[src/rtl/ninjin_m_axi_dma_if.sv]
// AXI4 master bus bundle used by the ninjin DMA engine.
// The master modport is the DMA side; the slave modport is the memory or interconnect side.
interface ninjin_m_axi_dma_if #(
    parameter int DATA_WIDTH = 32,
    parameter int ADDR_WIDTH = 32
);
    logic [ADDR_WIDTH-1:0]   araddr;
    logic [7:0]              arlen;
    logic [2:0]              arsize;
    logic [1:0]              arburst;
    logic                    arvalid;
    logic                    arready;
    logic [DATA_WIDTH-1:0]   rdata;
    logic [1:0]              rresp;
    logic                    rlast;
    logic                    rvalid;
    logic                    rready;
    logic [ADDR_WIDTH-1:0]   awaddr;
    logic [7:0]              awlen;
    logic [2:0]              awsize;
    logic [1:0]              awburst;
    logic                    awvalid;
    logic                    awready;
    logic [DATA_WIDTH-1:0]   wdata;
    logic [DATA_WIDTH/8-1:0] wstrb;
    logic                    wlast;
    logic                    wvalid;
    logic                    wready;
    logic [1:0]              bresp;
    logic                    bvalid;
    logic                    bready;

    modport master (
        output araddr, arlen, arsize, arburst, arvalid,
        input  arready,
        input  rdata, rresp, rlast, rvalid,
        output rready,
        output awaddr, awlen, awsize, awburst, awvalid,
        input  awready,
        output wdata, wstrb, wlast, wvalid,
        input  wready,
        input  bresp, bvalid,
        output bready
    );

    modport slave (
        input  araddr, arlen, arsize, arburst, arvalid,
        output arready,
        output rdata, rresp, rlast, rvalid,
        input  rready,
        input  awaddr, awlen, awsize, awburst, awvalid,
        output awready,
        input  wdata, wstrb, wlast, wvalid,
        output wready,
        output bresp, bvalid,
        input  bready
    );
endinterface

[src/rtl/ninjin_m_axi_dma.sv]
// Single-burst AXI4 DMA between DDR and a local synchronous-read memory.
// One command at a time: either one read burst into memory or one write burst out of it.
module ninjin_m_axi_dma #(
    parameter int DATA_WIDTH = 32,
    parameter int ADDR_WIDTH = 32,
    parameter int MEM_AW     = 12
) (
    input  logic                  clk,
    input  logic                  rst,
    input  logic                  start,
    input  logic                  dir,
    input  logic [ADDR_WIDTH-1:0] ddr_addr,
    input  logic [MEM_AW-1:0]     mem_base,
    input  logic [7:0]            len,
    output logic                  busy,
    output logic                  done,
    output logic                  err,
    ninjin_m_axi_dma_if.master    axi,
    output logic                  mem_we,
    output logic [MEM_AW-1:0]     mem_addr,
    output logic [DATA_WIDTH-1:0] mem_wdata,
    input  logic [DATA_WIDTH-1:0] mem_rdata
);
    localparam logic [2:0] BEAT_SIZE = 3'($clog2(DATA_WIDTH / 8));

    typedef enum logic [2:0] {
        IDLE = 3'd0,
        AR   = 3'd1,
        R    = 3'd2,
        AW   = 3'd3,
        WF   = 3'd4,
        W    = 3'd5,
        B    = 3'd6
    } state_t;

    state_t                state, state_nx;
    logic [ADDR_WIDTH-1:0] addr_q;
    logic [MEM_AW-1:0]     base_q;
    logic [7:0]            len_q;
    logic [8:0]            cnt;
    logic                  last_beat;
    logic                  beat, fin, bad_resp;
    logic                  arvalid_c, rready_c, awvalid_c, wvalid_c, wlast_c, bready_c, mem_we_c;

    assign last_beat = (cnt[7:0] == len_q);

    always_ff @(posedge clk or posedge rst) begin
        if (rst) begin
            state  <= IDLE;
            addr_q <= '0;
            base_q <= '0;
            len_q  <= '0;
            cnt    <= '0;
            err    <= 1'b0;
            done   <= 1'b0;
        end else begin
            state <= state_nx;
            done  <= fin;
            if (state == IDLE && start) begin
                addr_q <= ddr_addr;
                base_q <= mem_base;
                len_q  <= len;
                cnt    <= '0;
                err    <= 1'b0;
            end else begin
                if (beat)
                    cnt <= cnt + 9'd1;
                if (bad_resp)
                    err <= 1'b1;
            end
        end
    end

    // Every valid/ready output decodes from the registered state alone; only
    // the memory write enable and next state look at the incoming handshakes.
    always_comb begin
        state_nx  = state;
        beat      = 1'b0;
        fin       = 1'b0;
        bad_resp  = 1'b0;
        arvalid_c = 1'b0;
        rready_c  = 1'b0;
        awvalid_c = 1'b0;
        wvalid_c  = 1'b0;
        wlast_c   = 1'b0;
        bready_c  = 1'b0;
        mem_we_c  = 1'b0;
        case (state)
            IDLE: begin
                if (start)
                    state_nx = dir ? AW : AR;
            end
            AR: begin
                arvalid_c = 1'b1;
                if (axi.arready)
                    state_nx = R;
            end
            R: begin
                rready_c = 1'b1;
                if (axi.rvalid) begin
                    mem_we_c = 1'b1;
                    beat     = 1'b1;
                    bad_resp = (axi.rresp != 2'b00);
                    if (last_beat) begin
                        fin      = 1'b1;
                        state_nx = IDLE;
                    end
                end
            end
            AW: begin
                awvalid_c = 1'b1;
                if (axi.awready)
                    state_nx = WF;
            end
            WF: begin
                state_nx = W;
            end
            W: begin
                wvalid_c = 1'b1;
                wlast_c  = last_beat;
                if (axi.wready) begin
                    beat     = 1'b1;
                    state_nx = last_beat ? B : WF;
                end
            end
            B: begin
                bready_c = 1'b1;
                if (axi.bvalid) begin
                    bad_resp = (axi.bresp != 2'b00);
                    fin      = 1'b1;
                    state_nx = IDLE;
                end
            end
            default: state_nx = IDLE;
        endcase
    end

    assign busy        = (state != IDLE);
    assign axi.araddr  = addr_q;
    assign axi.arlen   = len_q;
    assign axi.arsize  = BEAT_SIZE;
    assign axi.arburst = 2'b01;
    assign axi.arvalid = arvalid_c;
    assign axi.rready  = rready_c;
    assign axi.awaddr  = addr_q;
    assign axi.awlen   = len_q;
    assign axi.awsize  = BEAT_SIZE;
    assign axi.awburst = 2'b01;
    assign axi.awvalid = awvalid_c;
    assign axi.wdata   = mem_rdata;
    assign axi.wstrb   = '1;
    assign axi.wlast   = wlast_c;
    assign axi.wvalid  = wvalid_c;
    assign axi.bready  = bready_c;

    // The local address wraps naturally in MEM_AW bits; the same address
    // feeds read-beat writes and the write-side prefetch.
    assign mem_we    = mem_we_c;
    assign mem_addr  = base_q + MEM_AW'(cnt);
    assign mem_wdata = axi.rdata;
endmodule
[src/flat_wrapper.sv]
// flat-port wrapper written by rule: the top's interface ports become plain ports
module ninjin_m_axi_dma_flat 
#(
    parameter int DATA_WIDTH = 32,
    parameter int ADDR_WIDTH = 32,
    parameter int MEM_AW     = 12
)
  (clk, rst, start, dir, ddr_addr, mem_base, len, busy, done, err, mem_we, mem_addr, mem_wdata, mem_rdata, axi_araddr, axi_arlen, axi_arsize, axi_arburst, axi_arvalid, axi_arready, axi_rdata, axi_rresp, axi_rlast, axi_rvalid, axi_rready, axi_awaddr, axi_awlen, axi_awsize, axi_awburst, axi_awvalid, axi_awready, axi_wdata, axi_wstrb, axi_wlast, axi_wvalid, axi_wready, axi_bresp, axi_bvalid, axi_bready);
  ninjin_m_axi_dma_if #(.DATA_WIDTH(DATA_WIDTH), .ADDR_WIDTH(ADDR_WIDTH)) axi_i ();
  input  logic clk;
  input  logic rst;
  input  logic start;
  input  logic dir;
  input  logic [ADDR_WIDTH-1:0] ddr_addr;
  input  logic [MEM_AW-1:0] mem_base;
  input  logic [7:0] len;
  output logic busy;
  output logic done;
  output logic err;
  output logic mem_we;
  output logic [MEM_AW-1:0] mem_addr;
  output logic [DATA_WIDTH-1:0] mem_wdata;
  input  logic [DATA_WIDTH-1:0] mem_rdata;
  output wire logic [$bits(axi_i.araddr)-1:0] axi_araddr;
  output wire logic [$bits(axi_i.arlen)-1:0] axi_arlen;
  output wire logic [$bits(axi_i.arsize)-1:0] axi_arsize;
  output wire logic [$bits(axi_i.arburst)-1:0] axi_arburst;
  output wire logic [$bits(axi_i.arvalid)-1:0] axi_arvalid;
  input wire logic [$bits(axi_i.arready)-1:0] axi_arready;
  input wire logic [$bits(axi_i.rdata)-1:0] axi_rdata;
  input wire logic [$bits(axi_i.rresp)-1:0] axi_rresp;
  input wire logic [$bits(axi_i.rlast)-1:0] axi_rlast;
  input wire logic [$bits(axi_i.rvalid)-1:0] axi_rvalid;
  output wire logic [$bits(axi_i.rready)-1:0] axi_rready;
  output wire logic [$bits(axi_i.awaddr)-1:0] axi_awaddr;
  output wire logic [$bits(axi_i.awlen)-1:0] axi_awlen;
  output wire logic [$bits(axi_i.awsize)-1:0] axi_awsize;
  output wire logic [$bits(axi_i.awburst)-1:0] axi_awburst;
  output wire logic [$bits(axi_i.awvalid)-1:0] axi_awvalid;
  input wire logic [$bits(axi_i.awready)-1:0] axi_awready;
  output wire logic [$bits(axi_i.wdata)-1:0] axi_wdata;
  output wire logic [$bits(axi_i.wstrb)-1:0] axi_wstrb;
  output wire logic [$bits(axi_i.wlast)-1:0] axi_wlast;
  output wire logic [$bits(axi_i.wvalid)-1:0] axi_wvalid;
  input wire logic [$bits(axi_i.wready)-1:0] axi_wready;
  input wire logic [$bits(axi_i.bresp)-1:0] axi_bresp;
  input wire logic [$bits(axi_i.bvalid)-1:0] axi_bvalid;
  output wire logic [$bits(axi_i.bready)-1:0] axi_bready;
  assign axi_araddr = axi_i.araddr;
  assign axi_arlen = axi_i.arlen;
  assign axi_arsize = axi_i.arsize;
  assign axi_arburst = axi_i.arburst;
  assign axi_arvalid = axi_i.arvalid;
  assign axi_i.arready = axi_arready;
  assign axi_i.rdata = axi_rdata;
  assign axi_i.rresp = axi_rresp;
  assign axi_i.rlast = axi_rlast;
  assign axi_i.rvalid = axi_rvalid;
  assign axi_rready = axi_i.rready;
  assign axi_awaddr = axi_i.awaddr;
  assign axi_awlen = axi_i.awlen;
  assign axi_awsize = axi_i.awsize;
  assign axi_awburst = axi_i.awburst;
  assign axi_awvalid = axi_i.awvalid;
  assign axi_i.awready = axi_awready;
  assign axi_wdata = axi_i.wdata;
  assign axi_wstrb = axi_i.wstrb;
  assign axi_wlast = axi_i.wlast;
  assign axi_wvalid = axi_i.wvalid;
  assign axi_i.wready = axi_wready;
  assign axi_i.bresp = axi_bresp;
  assign axi_i.bvalid = axi_bvalid;
  assign axi_bready = axi_i.bready;
  ninjin_m_axi_dma #(.DATA_WIDTH(DATA_WIDTH), .ADDR_WIDTH(ADDR_WIDTH), .MEM_AW(MEM_AW)) u_core (.clk(clk), .rst(rst), .start(start), .dir(dir), .ddr_addr(ddr_addr), .mem_base(mem_base), .len(len), .busy(busy), .done(done), .err(err), .axi(axi_i), .mem_we(mem_we), .mem_addr(mem_addr), .mem_wdata(mem_wdata), .mem_rdata(mem_rdata));
endmodule
[config.mk]
export PLATFORM = ihp-sg13g2
export DESIGN_NAME = ninjin_m_axi_dma_flat
export DESIGN_NICKNAME = d
export VERILOG_FILES = /design/src/rtl/ninjin_m_axi_dma_if.sv /design/src/rtl/ninjin_m_axi_dma.sv /design/src/flat_wrapper.sv
export SDC_FILE = /design/constraint.sdc
export NUM_CORES = 1
export LEC_CHECK = 0
export BUFFER_PORTS_ARGS = -buffer_cell sg13g2_buf_2
export CORE_UTILIZATION = 43
export DETAILED_ROUTE_END_ITERATION = 8
export PLACE_DENSITY = 0.82
export SLEW_MARGIN = 10
export SYNTH_ARGS = -nofsm -noshare
export SYNTH_HDL_FRONTEND = slang
export SYNTH_SLANG_ARGS = --single-unit
export TNS_END_PERCENT = 20
[constraint.sdc]
create_clock -name clk -period 1.77 [get_ports clk]
set_input_delay 0.177 -clock clk [delete_from_list [all_inputs] [get_ports clk]]
set_output_delay 0.177 -clock clk [all_outputs]
set_load 0.02 [all_outputs]
Yosys cells after proc, flatten, opt, wreduce, memory -nomap -nowiden
Cells that the tools add are included.
Storage, ports and cells
  flip-flop bits (word level): 66
  input bits: 130
Operators by class
  add/subtract/negate cells: 2
  equal/unequal tests: 14
  mux-type cells: 31
  reductions and logical operators: 8
Operators with widths (count)
  3-bit 2-to-1 mux: 7
  3-bit case mux with 7 select lines: 1
  9-bit 2-to-1 mux: 2
  1-bit 2-to-1 mux: 16
  12-bit by 9-bit adder with 12-bit output: 1
  2-bit != test (second input constant): 6
  9-bit by 1-bit adder with 9-bit output (second input constant): 1
  3-bit == test (second input constant): 3
  8-bit == test: 1
  2-bit nonzero test: 4
  7-bit AND reduction: 1
  3-bit by 2-bit == test with 1-bit output (second input constant): 2
  1-bit case mux with 2 select lines: 3
  2-bit 2-to-1 mux: 2
  3-bit by 1-bit == test with 1-bit output (second input constant): 1
  3-bit logical NOT: 1
  3-bit nonzero test: 1
  2-bit by 1-bit != test with 1-bit output (second input constant): 1
  1-bit logical AND: 1

Depth between registers and ports, before layout
Gate-level depths: netlist of run 1.
  word-level depth: 5
  mapped depth: 8
  gate-level depth less buffers: 7

Least setup slack after synthesis of run 1
OpenSTA, ideal clock, no wires.
  path type: register -> output
  start: register u_core.cnt[0]
  end: output mem_addr[11]
  arrival time: 1.267 ns
  slack: 0.326 ns
  cell stages (with the launch flop): 8
  path buffers: 0
  cells stage by stage: dfrbpq_1 -> a22oi_1 -> o21ai_1 -> nand2_1 -> o21ai_1 -> a221oi_1 -> nor3_1 -> xor2_1
Between the ends
  longest elaborated chain between the ends: 1
RTL lines
  start: declaration: RTL line ninjin_m_axi_dma.sv:40  | logic [8:0] cnt;
  start signal: assignment: RTL line ninjin_m_axi_dma.sv:67  | cnt <= cnt + 9'd1;
  12-bit by 9-bit adder with 12-bit output: RTL line ninjin_m_axi_dma.sv:159  | assign mem_addr = base_q + MEM_AW'(cnt);
  end: declaration: RTL line flat_wrapper.sv:21  | output logic [MEM_AW-1:0] mem_addr;
Every way passes these cells.

Worst setup path after layout of run 1
  start: register u_core.cnt[1]
  end: output mem_addr[11]
Same word-level chain as after synthesis.

==> results.cfg, run 1 <==
[run_status]
status = complete, but fails checks
violations = fanout limit, setup timing

[logic_synthesis]
yosys.area_share.xor_xnor = 0.0743
synth_top_area_share = 0.473
yosys-top-cells-area = dfrbpq_1 47%, mux2_1 14%, buf_1 13%
ys_warn_count = 1
ys_seq_area_frac = 0.473
synth_area_um2 = 6830
synth_flop_cell = dfrbpq_1
yosys.cell_count.top_type = buf_1
synth_cells = 417
synth_mux_area_frac = 0.138
synth_top_area_cell = dfrbpq_1
yosys_register_bits = 66
synth.distinct_cells = 32
syn_area_per_cell_um2 = 16.4
synth_common_cells = 127 x buf_1, 66 x dfrbpq_1, 51 x mux2_1, 23 x nor2_1, 19 x xor2_1
synth_compound_area_frac = 0.0464
yosys.area_share.simple = 0.107
synth_comb_area_leader = buffers and inverters

[global_route]
grt_max_degree = 17
track_usage = 0.0765
antenna_found_initial = 0
grt_pass1_vias = 3103
grt-ovfl-total = 0
grt_pass1_wl_um = 22200

[cts]
clock_sinks = 66
root_buffer = buf_4
worstSkewPairLatency_ps = 330
h-tree-depth = 4
clockBufferDepth = 2
clk_transition_reported_paths_ps = 30
cts_made_buffers = 17
cts_tree = done

[critical_path]
crit_path_start_kind = register
reg2reg_slack_ps = 320
cp.required_ps = 1590
crit_fanout = 4
cp_data_arrival_time_ps = 1650
end_kind = output pin
worstSetupPathType = reg -> out

[timing]
timing.final.ws_setup_ps = -61.4
holdWs_ps = 28.4
grt_setup_unrepaired = true
tightest_slew_ps = 288
max_freq_mhz = 546
period_minus_slack_ps = 1830
final-hold-violation-count = 0
finalSetupViolCount = 5
slew_headroom = 0.885
drv_fanout = 1
timing.final.crit_share = 1.03
fin_tns_setup_ps = -168
drv_slew = 0
clock_skew_ps = 3.40

[floorplanning]
die_y_um = 161
taps = 0
io_pins = 310
start_util = 0.449
coreArea_um2 = 15200
dieWidth_um = 161
core.rowCount = 32
die-area_um2 = 25900

[power]
clock_power_share = 0.151
intPower_mw = 5.05
p_leak_nw = 493
switchingPower_mw = 2.43
p_comb_frac = 0.403
ir_worst_vdd_mv = 11.8
seq_power_share = 0.446
power_density_nw_per_um2 = 905
netSwitchingFraction = 0.324

[layout]
syn2layout_area_growth_pct = 21.0
fin_util = 0.544
diodes = 0
layout.nets = 655
drive_gt1_frac = 0.371
fin_area_um2 = 8270

[place]
dp_hpwl_um = 12100
post_dp_cell_area_um2 = 7640
gp_congestion = 0.608
port_buffers = 166

[detailed_routing]
wl_metal4_um = 255
drc = 0
drtIter0Drc = 154
wire_per_inst_um = 28.0
wl_metal2_um = 8680
vias = 2927
via_per_inst = 5.45
antenna_left = 0
routed-wl-metal3_um = 6080
wl_um = 15000
firstDrtPassIters = 4

[min_path]
hp-class = in -> reg

[job]
drv_cap = 0
==> worst max-delay path: stages, from the launching register on <==
cell	delay (ps)
dfrbpq_2	200
a22oi_1	90
o21ai_1	200
nand2_1	120
o21ai_1	140
a221oi_1	90
buf_2	120
nor3_2	80
xor2_1	150
buf_2	130
==> worst paths after layout <==
| check | cells past startpoint | start | to |
|---|---|---|---|
| min reg2reg | 1 | u_core.axi.araddr[30]$_DFFE_PP0P_ | u_core.axi.araddr[30]$_DFFE_PP0P_ |
| max | 9 | u_core.cnt[1]$_DFFE_PP0P_ | mem_addr[11] |
| min in group asynchronous | 2 | rst | u_core.state[1]$_DFFE_PP0P_ |
| min | 3 | axi_bvalid | u_core.done$_DFF_PP0_ |
| max reg2reg | 7 | u_core.state[0]$_DFFE_PP0P_ | u_core.cnt[8]$_DFFE_PP0P_ |
| max in group asynchronous | 4 | rst | u_core.cnt[5]$_DFFE_PP0P_ |
==> stage by stage <==
step                      instances  setup slack (ps)  power (mW)
after floorplan                 429               231        5.35
after global placement          492               210        6.24
after detailed placement        492               126        6.33
after CTS                       531             -34.8        7.51
after global routing            537              -148        7.88
final                           537             -61.4        7.48
==> layer usage <==
layer	track usage	up-vias	share of wire
Metal5	0	-	0
Metal3	0.112	67	0.41
Metal1	-	1515	-
Metal4	0.00366	0	0.017
Metal2	0.201	1345	0.58
==> placed cells by master, fill, tap and decap left out, types with 16 or more instances in the layout <==
cell type / instances
buf_1: 40
dfrbpq_1: 61
xor2_1: 19
inv_1: 29
buf_2: 167
nand2_1: 17
mux2_1: 51
nor2_1: 23
xnor2_1: 16
buf_8: 16
==> state kept, by name, indices dropped and copies added (netlist names) <==
| name | count |
|---|---|
| u_core.state | 3 |
| u_core.done | 1 |
| u_core.cnt | 9 |
| u_core.axi.arlen | 8 |
| u_core.base_q | 12 |
| u_core.err | 1 |
| u_core.axi.araddr | 32 |
==> power groups by stage <==
stage               clock network, mW  registers [mW]  logic (mW)
global route                     1.22            3.42        3.23
global placement                    0            3.34        2.91
detailed placement                  0            3.37        2.96
CTS                              1.15            3.35        3.01
finish                           1.13            3.34        3.02
floorplan                           0            3.51        1.84
==> repair_timing <==
item                       in CTS  in global routing
setup endpoints to repair       7                  7
gates resized for setup         6                  4
hold endpoints to repair        0                  2
pin swaps                       8                  7
setup buffers                   9                  4
hold buffers                    0                  2
==> cell families after synthesis <==
logic type | Yosys count
and+or+nand+nor | 83
AOI/OAI and AO/OA | 32
xor gates and xnor gates | 35
other | 2
DFF | 66
buffers and inverters | 147
muxes | 52
==> area by class of cell <==
| type | count | area, um2 |
|---|---|---|
| Inverter | 15 | 81.6 |
| Fill cell | 826 | 6940 |
| Timing Repair Buffer | 209 | 1840 |
| Clock inverter | 14 | 76.2 |
| Tie cell | 14 | 102 |
| Multi-Input combinational cell | 202 | 2540 |
| Sequential cell | 66 | 3240 |
| Clock buffer | 17 | 392 |
(Power assumes the default switching activity.)
==> run 2: changes to the inputs <==
--- a/config.mk
+++ b/config.mk
@@ -6,10 +6,9 @@
 export NUM_CORES = 1
 export LEC_CHECK = 0
 export BUFFER_PORTS_ARGS = -buffer_cell sg13g2_buf_2
-export CORE_UTILIZATION = 43
+export CORE_UTILIZATION = 30
 export DETAILED_ROUTE_END_ITERATION = 8
-export PLACE_DENSITY = 0.82
-export SLEW_MARGIN = 10
+export SLEW_MARGIN = 20
 export SYNTH_ARGS = -nofsm -noshare
 export SYNTH_HDL_FRONTEND = slang
 export SYNTH_SLANG_ARGS = --single-unit
==> run 2 against run 1 <==
- the run ends with fanout limit unresolved
- non-clock buffer count down 5
- routed wire length up 3.5%
- fmax up 4.0%
- clock-buffer cell count unchanged
- critical endpoint is now mem_addr[7]
- largest power group unchanged
==> results.cfg, run 2 (synthesis results as in run 1) <==
[layout]
final_cell_mix = 173 x buf_2, 62 x dfrbpq_1, 51 x mux2_1
fin_util = 0.387
layout.nets = 650
mostFrequentLayoutCell = buf_2
fin_cells = 532
largest_register_ffs = 32
syn2layout_area_growth_pct = 25.5
fin_area_um2 = 8580
drive_gt1_frac = 0.383
diodes = 0

[timing]
timing.final.ws_setup_ps = 8.54
drv_slew = 0
timing.final.crit_share = 0.995
clock_skew_ps = 8.35
max_freq_mhz = 568
drv_fanout = 1
period_minus_slack_ps = 1760
grt_setup_unrepaired = true
finalSetupViolCount = 0
holdWs_ps = 50.0
final-hold-violation-count = 0
fin_tns_setup_ps = 0
tightest_slew_ps = 233
slew_headroom = 0.907

[detailed_routing]
via_per_inst = 5.24
vias = 2786
antenna_left = 0
drtIter0Drc = 105
drc = 0
wl_um = 15500
firstDrtPassIters = 4
wire_per_inst_um = 29.2

[critical_path]
cp_cell_sequence = a22oi_1 > o21ai_1 > buf_2 > nand2_2 > o21ai_1 > buf_1 > a21oi_1 > o21ai_1 > xnor2_1 > buf_2
crit_buf_inv = 3
r2r_start = u_core.cnt[3]$_DFFE_PP0P_
slowest_stage = dfrbpq_2
cp_top_family = compound AO/OA/AOI/OAI gates
r2r_cells = 8
crit_path_start_kind = register
crit_fanout = 6
cp_data_arrival_time_ps = 1580
cpPeakStageDelay_ps = 210
cpMostUsedCell = o21ai_1
reg2reg_slack_ps = 420
cp.required_ps = 1590
end_kind = output pin
r2r-end = u_core.state[1]$_DFFE_PP0P_
worstSetupPathType = reg -> out

[run_status]
violations = fanout limit
status = complete, but fails checks

[job]
drv_cap = 0

[place]
place_ws_ps = 134
post_dp_cell_area_um2 = 7670
dp_hpwl_um = 12900
port_buffers = 166
gp_congestion = 0.590
dpl.cell_count = 494

[global_route]
grt_pass1_wl_um = 22700
grt_max_degree = 17
track_usage = 0.0597
antenna_found_initial = 0
grt-ovfl-total = 0
grt_pass1_vias = 3112

[min_path]
min_to = u_core.base_q[9]$_DFFE_PP0P_
worstHoldStart = mem_base[9]
min_path_cells = 3
hp-class = in -> reg

[cts]
root_buffer = buf_8
clk_transition_reported_paths_ps = 30
h-tree-depth = 4
cts_made_buffers = 17
cts_tree = done
worstSkewPairLatency_ps = 290
clock_sinks = 66
postCtsHoldBufs = 0
clockBufferDepth = 2

[power]
p_comb_frac = 0.361
netSwitchingFraction = 0.305
intPower_mw = 5.73
switchingPower_mw = 2.51
power_density_nw_per_um2 = 960
p_leak_nw = 901
seq_power_share = 0.405
clock_power_share = 0.234
ir_worst_vdd_mv = 7.34
p_total_mw = 8.24

[floorplanning]
core.rowCount = 39
io_pins = 310
dieWidth_um = 186
die-area_um2 = 34600
taps = 0
coreArea_um2 = 22100
start_util = 0.309
die_y_um = 186
==> run 2: cell count changes in the layout (fill, tap and decap cells not counted), moves of 2 or more <==
cell           before  now
buf_16              0   16
buf_8              16    1
buf_1              40   29
buf_2             167  173
a21oi_1            11   13
a21oi_2             2    0
dlygate4sd3_1       2    0
==> run 2: how the worst max path moves through the flow <==
stage,cells after the start,end,slack [ps],start
2_1_floorplan,1,u_core.axi.araddr[0]$_DFFE_PP0P_,230,rst
3_3_place_gp,8,mem_addr[11],170,u_core.cnt[1]$_DFFE_PP0P_
3_5_place_dp,8,mem_addr[11],130,u_core.cnt[1]$_DFFE_PP0P_
4_1_cts,10,mem_addr[10],20,u_core.cnt[1]$_DFFE_PP0P_
5_1_grt,10,mem_addr[10],-160,u_core.cnt[1]$_DFFE_PP0P_
6_report,10,mem_addr[7],9,u_core.cnt[1]$_DFFE_PP0P_
==> run 2: repair_timing <==
action	4_1_cts	5_1_grt
setup buffers	6	1
pin swaps	6	5
setup endpoints to repair	6	7
gates resized for setup	6	1
gates cloned	0	0
==> run 2: routing by layer <==
layer	wire (um)	GRT usage	up-vias
Metal3	6490	0.0906	67
Metal4	351	0.00454	0
Metal5	0	0	-
Metal2	8690	0.150	1210
Metal1	-	-	1509
==> run 2: power groups by stage <==
stage	logic (mW)	clock network [mW]	registers, mW
global placement	2.97	0	3.34
global route	3.21	2.03	3.42
CTS	3.03	1.97	3.36
finish	2.98	1.93	3.34
floorplan	1.84	0	3.51
detailed placement	2.99	0	3.37
==> run 2: cell type report <==
class	count	area [um2]
fill	1418	13600
multi-input combinational	202	2520
clock inverter	14	76.2
timing repair buffer	204	1810
clock buffer	17	749
sequential	66	3240
inverter	15	81.6
tie	14	102
==> run 2: worst reg2reg max path, delay by kind of cell (launching register included) <==
| kind | cells | stage delay (ps) |
|---|---|---|
| simple gates | 4 | 550 |
| xor+xnor | 1 | 80 |
| flops | 1 | 250 |
| buf+inv | 1 | 150 |
| compound gates | 2 | 200 |
==> run 3: changes to the inputs <==
--- a/config.mk
+++ b/config.mk
@@ -6,8 +6,10 @@
 export NUM_CORES = 1
 export LEC_CHECK = 0
 export BUFFER_PORTS_ARGS = -buffer_cell sg13g2_buf_2
-export CORE_UTILIZATION = 30
+export CORE_MARGIN = 18
+export CORE_UTILIZATION = 43
 export DETAILED_ROUTE_END_ITERATION = 8
+export PLACE_DENSITY = 0.82
 export SLEW_MARGIN = 20
 export SYNTH_ARGS = -nofsm -noshare
 export SYNTH_HDL_FRONTEND = slang
==> run 3 against run 2 <==
- the flow finishes with violations (fanout limit, setup timing)
- sequential share of layout area increased by 1.2 points
- register-to-register slack worse by 120 ps
- combinational power grew 3%
- critical path depth did not move
- die area down 24%
- clock power fell by 41%
- cell area shrank 3.0%
- highest routed layer unchanged
- power down 8.7%
- clock skew decreased by 3.8 ps
- setup slack got worse by 15 ps
- largest cell class unchanged
- fmax fell by 0.82%
- non-clock buffer count increased by 9
==> results.cfg, run 3 (synthesis results as in run 1) <==
[timing]
timing.final.crit_share = 1.00
tightest_slew_ps = 318
max_freq_mhz = 563
slew_headroom = 0.873
timing.final.ws_setup_ps = -6.01
fin_tns_setup_ps = -6.01
period_minus_slack_ps = 1780
grt_setup_unrepaired = true
final-hold-violation-count = 0
clock_skew_ps = 4.51
drv_fanout = 1
finalSetupViolCount = 1
drv_slew = 0

[power]
power_density_nw_per_um2 = 904
ir_worst_vdd_mv = 14.0
clock_power_share = 0.150
seq_power_share = 0.442
switchingPower_mw = 2.43
netSwitchingFraction = 0.323
intPower_mw = 5.09
p_leak_nw = 521
p_comb_frac = 0.408

[layout]
layout.nets = 659
fin_util = 0.530
largest_register_ffs = 32
fin_area_um2 = 8320
final_cell_mix = 173 x buf_2, 60 x dfrbpq_1, 51 x mux2_1
drive_gt1_frac = 0.381
diodes = 0
syn2layout_area_growth_pct = 21.7
mostFrequentLayoutCell = buf_2

[run_status]
violations = fanout limit, setup timing
status = complete, but fails checks

[critical_path]
cpPeakStageDelay_ps = 200
slowest_stage = dfrbpq_2
cp_cell_sequence = a22oi_1 > o21ai_1 > buf_2 > nand4_1 > nand3_1 > a221oi_1 > buf_2 > nor3_2 > xor2_1 > buf_2
cpMostUsedCell = buf_2
cp.required_ps = 1590
cp_data_arrival_time_ps = 1600
worstSetupPathType = reg -> out
r2r_start = u_core.state[2]$_DFFE_PP0P_
reg2reg_slack_ps = 300
crit_fanout = 4
end_kind = output pin
crit_path_start_kind = register
startpoint = u_core.cnt[1]$_DFFE_PP0P_

[detailed_routing]
vias = 2880
antenna_left = 0
wl_um = 15100
drtIter0Drc = 133
via_per_inst = 5.32
drc = 0
firstDrtPassIters = 4
wire_per_inst_um = 27.9

[global_route]
antenna_found_initial = 0
grt_max_degree = 17
track_usage = 0.0765
grt_pass1_vias = 3056
grt_pass1_wl_um = 22300
grt-ovfl-total = 0

[cts]
cts_tree = done
clk_transition_reported_paths_ps = 30
h-tree-depth = 4
worstSkewPairLatency_ps = 330
root_buffer = buf_4
clockBufferDepth = 2
cts_made_buffers = 17
clock_sinks = 66

[floorplanning]
core.rowCount = 33
dieWidth_um = 162
start_util = 0.436
coreArea_um2 = 15700
taps = 0
die-area_um2 = 26300
die_y_um = 162
io_pins = 310

[place]
gp_congestion = 0.611
dp_hpwl_um = 12200
port_buffers = 166
post_dp_cell_area_um2 = 7620

[min_path]
hp-class = in -> reg
worstHoldStart = axi_bvalid

[job]
drv_cap = 0
-- run 3: what timing repair did --
action,4_1_cts,5_1_grt
pin swaps,8,4
setup buffers,20,0
hold endpoints to repair,2,1
endpoints found under the setup margin,7,8
hold buffers,2,1
resized for setup,7,8
-- run 3: path summary, 6_finish.rpt --
check	end	cells past startpoint
min in group asynchronous	u_core.state[1]$_DFFE_PP0P_	3
max	mem_addr[10]	10
min	u_core.done$_DFF_PP0_	3
max in group asynchronous	u_core.axi.araddr[26]$_DFFE_PP0P_	4
min reg2reg	u_core.err$_DFFE_PP0P_	2
max reg2reg	u_core.cnt[8]$_DFFE_PP0P_	7
-- run 3: metrics by stage --
stage | power (mW) | setup WS (ps) | std cells | hold slack [ps]
after floorplan | 5.35 | 231 | 429 | 273
after global placement | 6.24 | 211 | 489 | 303
after detailed placement | 6.33 | 153 | 489 | 310
after CTS | 7.57 | -4.40 | 542 | 15.6
after global routing | 7.93 | -110 | 541 | 1.25
final | 7.52 | -6.01 | 541 | 31.3
-- run 3: critical path, delay by kind of cell (launching register included) --
family,cells,cell delay (ps)
compound gates,3,310
xor+xnor,1,120
flops,1,200
simple gates,3,290
buf+inv,3,350
-- run 3: power by group through the flow --
stage,combinational (mW),clock (mW),sequential [mW]
CTS,3.08,1.16,3.33
global placement,2.91,0,3.33
detailed placement,2.98,0,3.35
finish,3.07,1.13,3.33
global route,3.29,1.23,3.41
floorplan,1.84,0,3.51
-- run 3: cell type report --
type	instances	area, um2
flip-flops and latches	66	3240
inverters	15	81.6
tie cells	14	102
multi-input cells	202	2540
fillers	855	7370
repair buffers	213	1890
clock buffers	17	392
clock inverters	14	76.2
-- run 3: layer usage --
layer	share of wire	wire, um	GRT usage	vias to the layer above
Metal5	0	0	0	-
Metal1	-	-	-	1523
Metal2	0.59	8850	0.204	1287
Metal3	0.39	5920	0.109	70
Metal4	0.021	310	0.00417	0
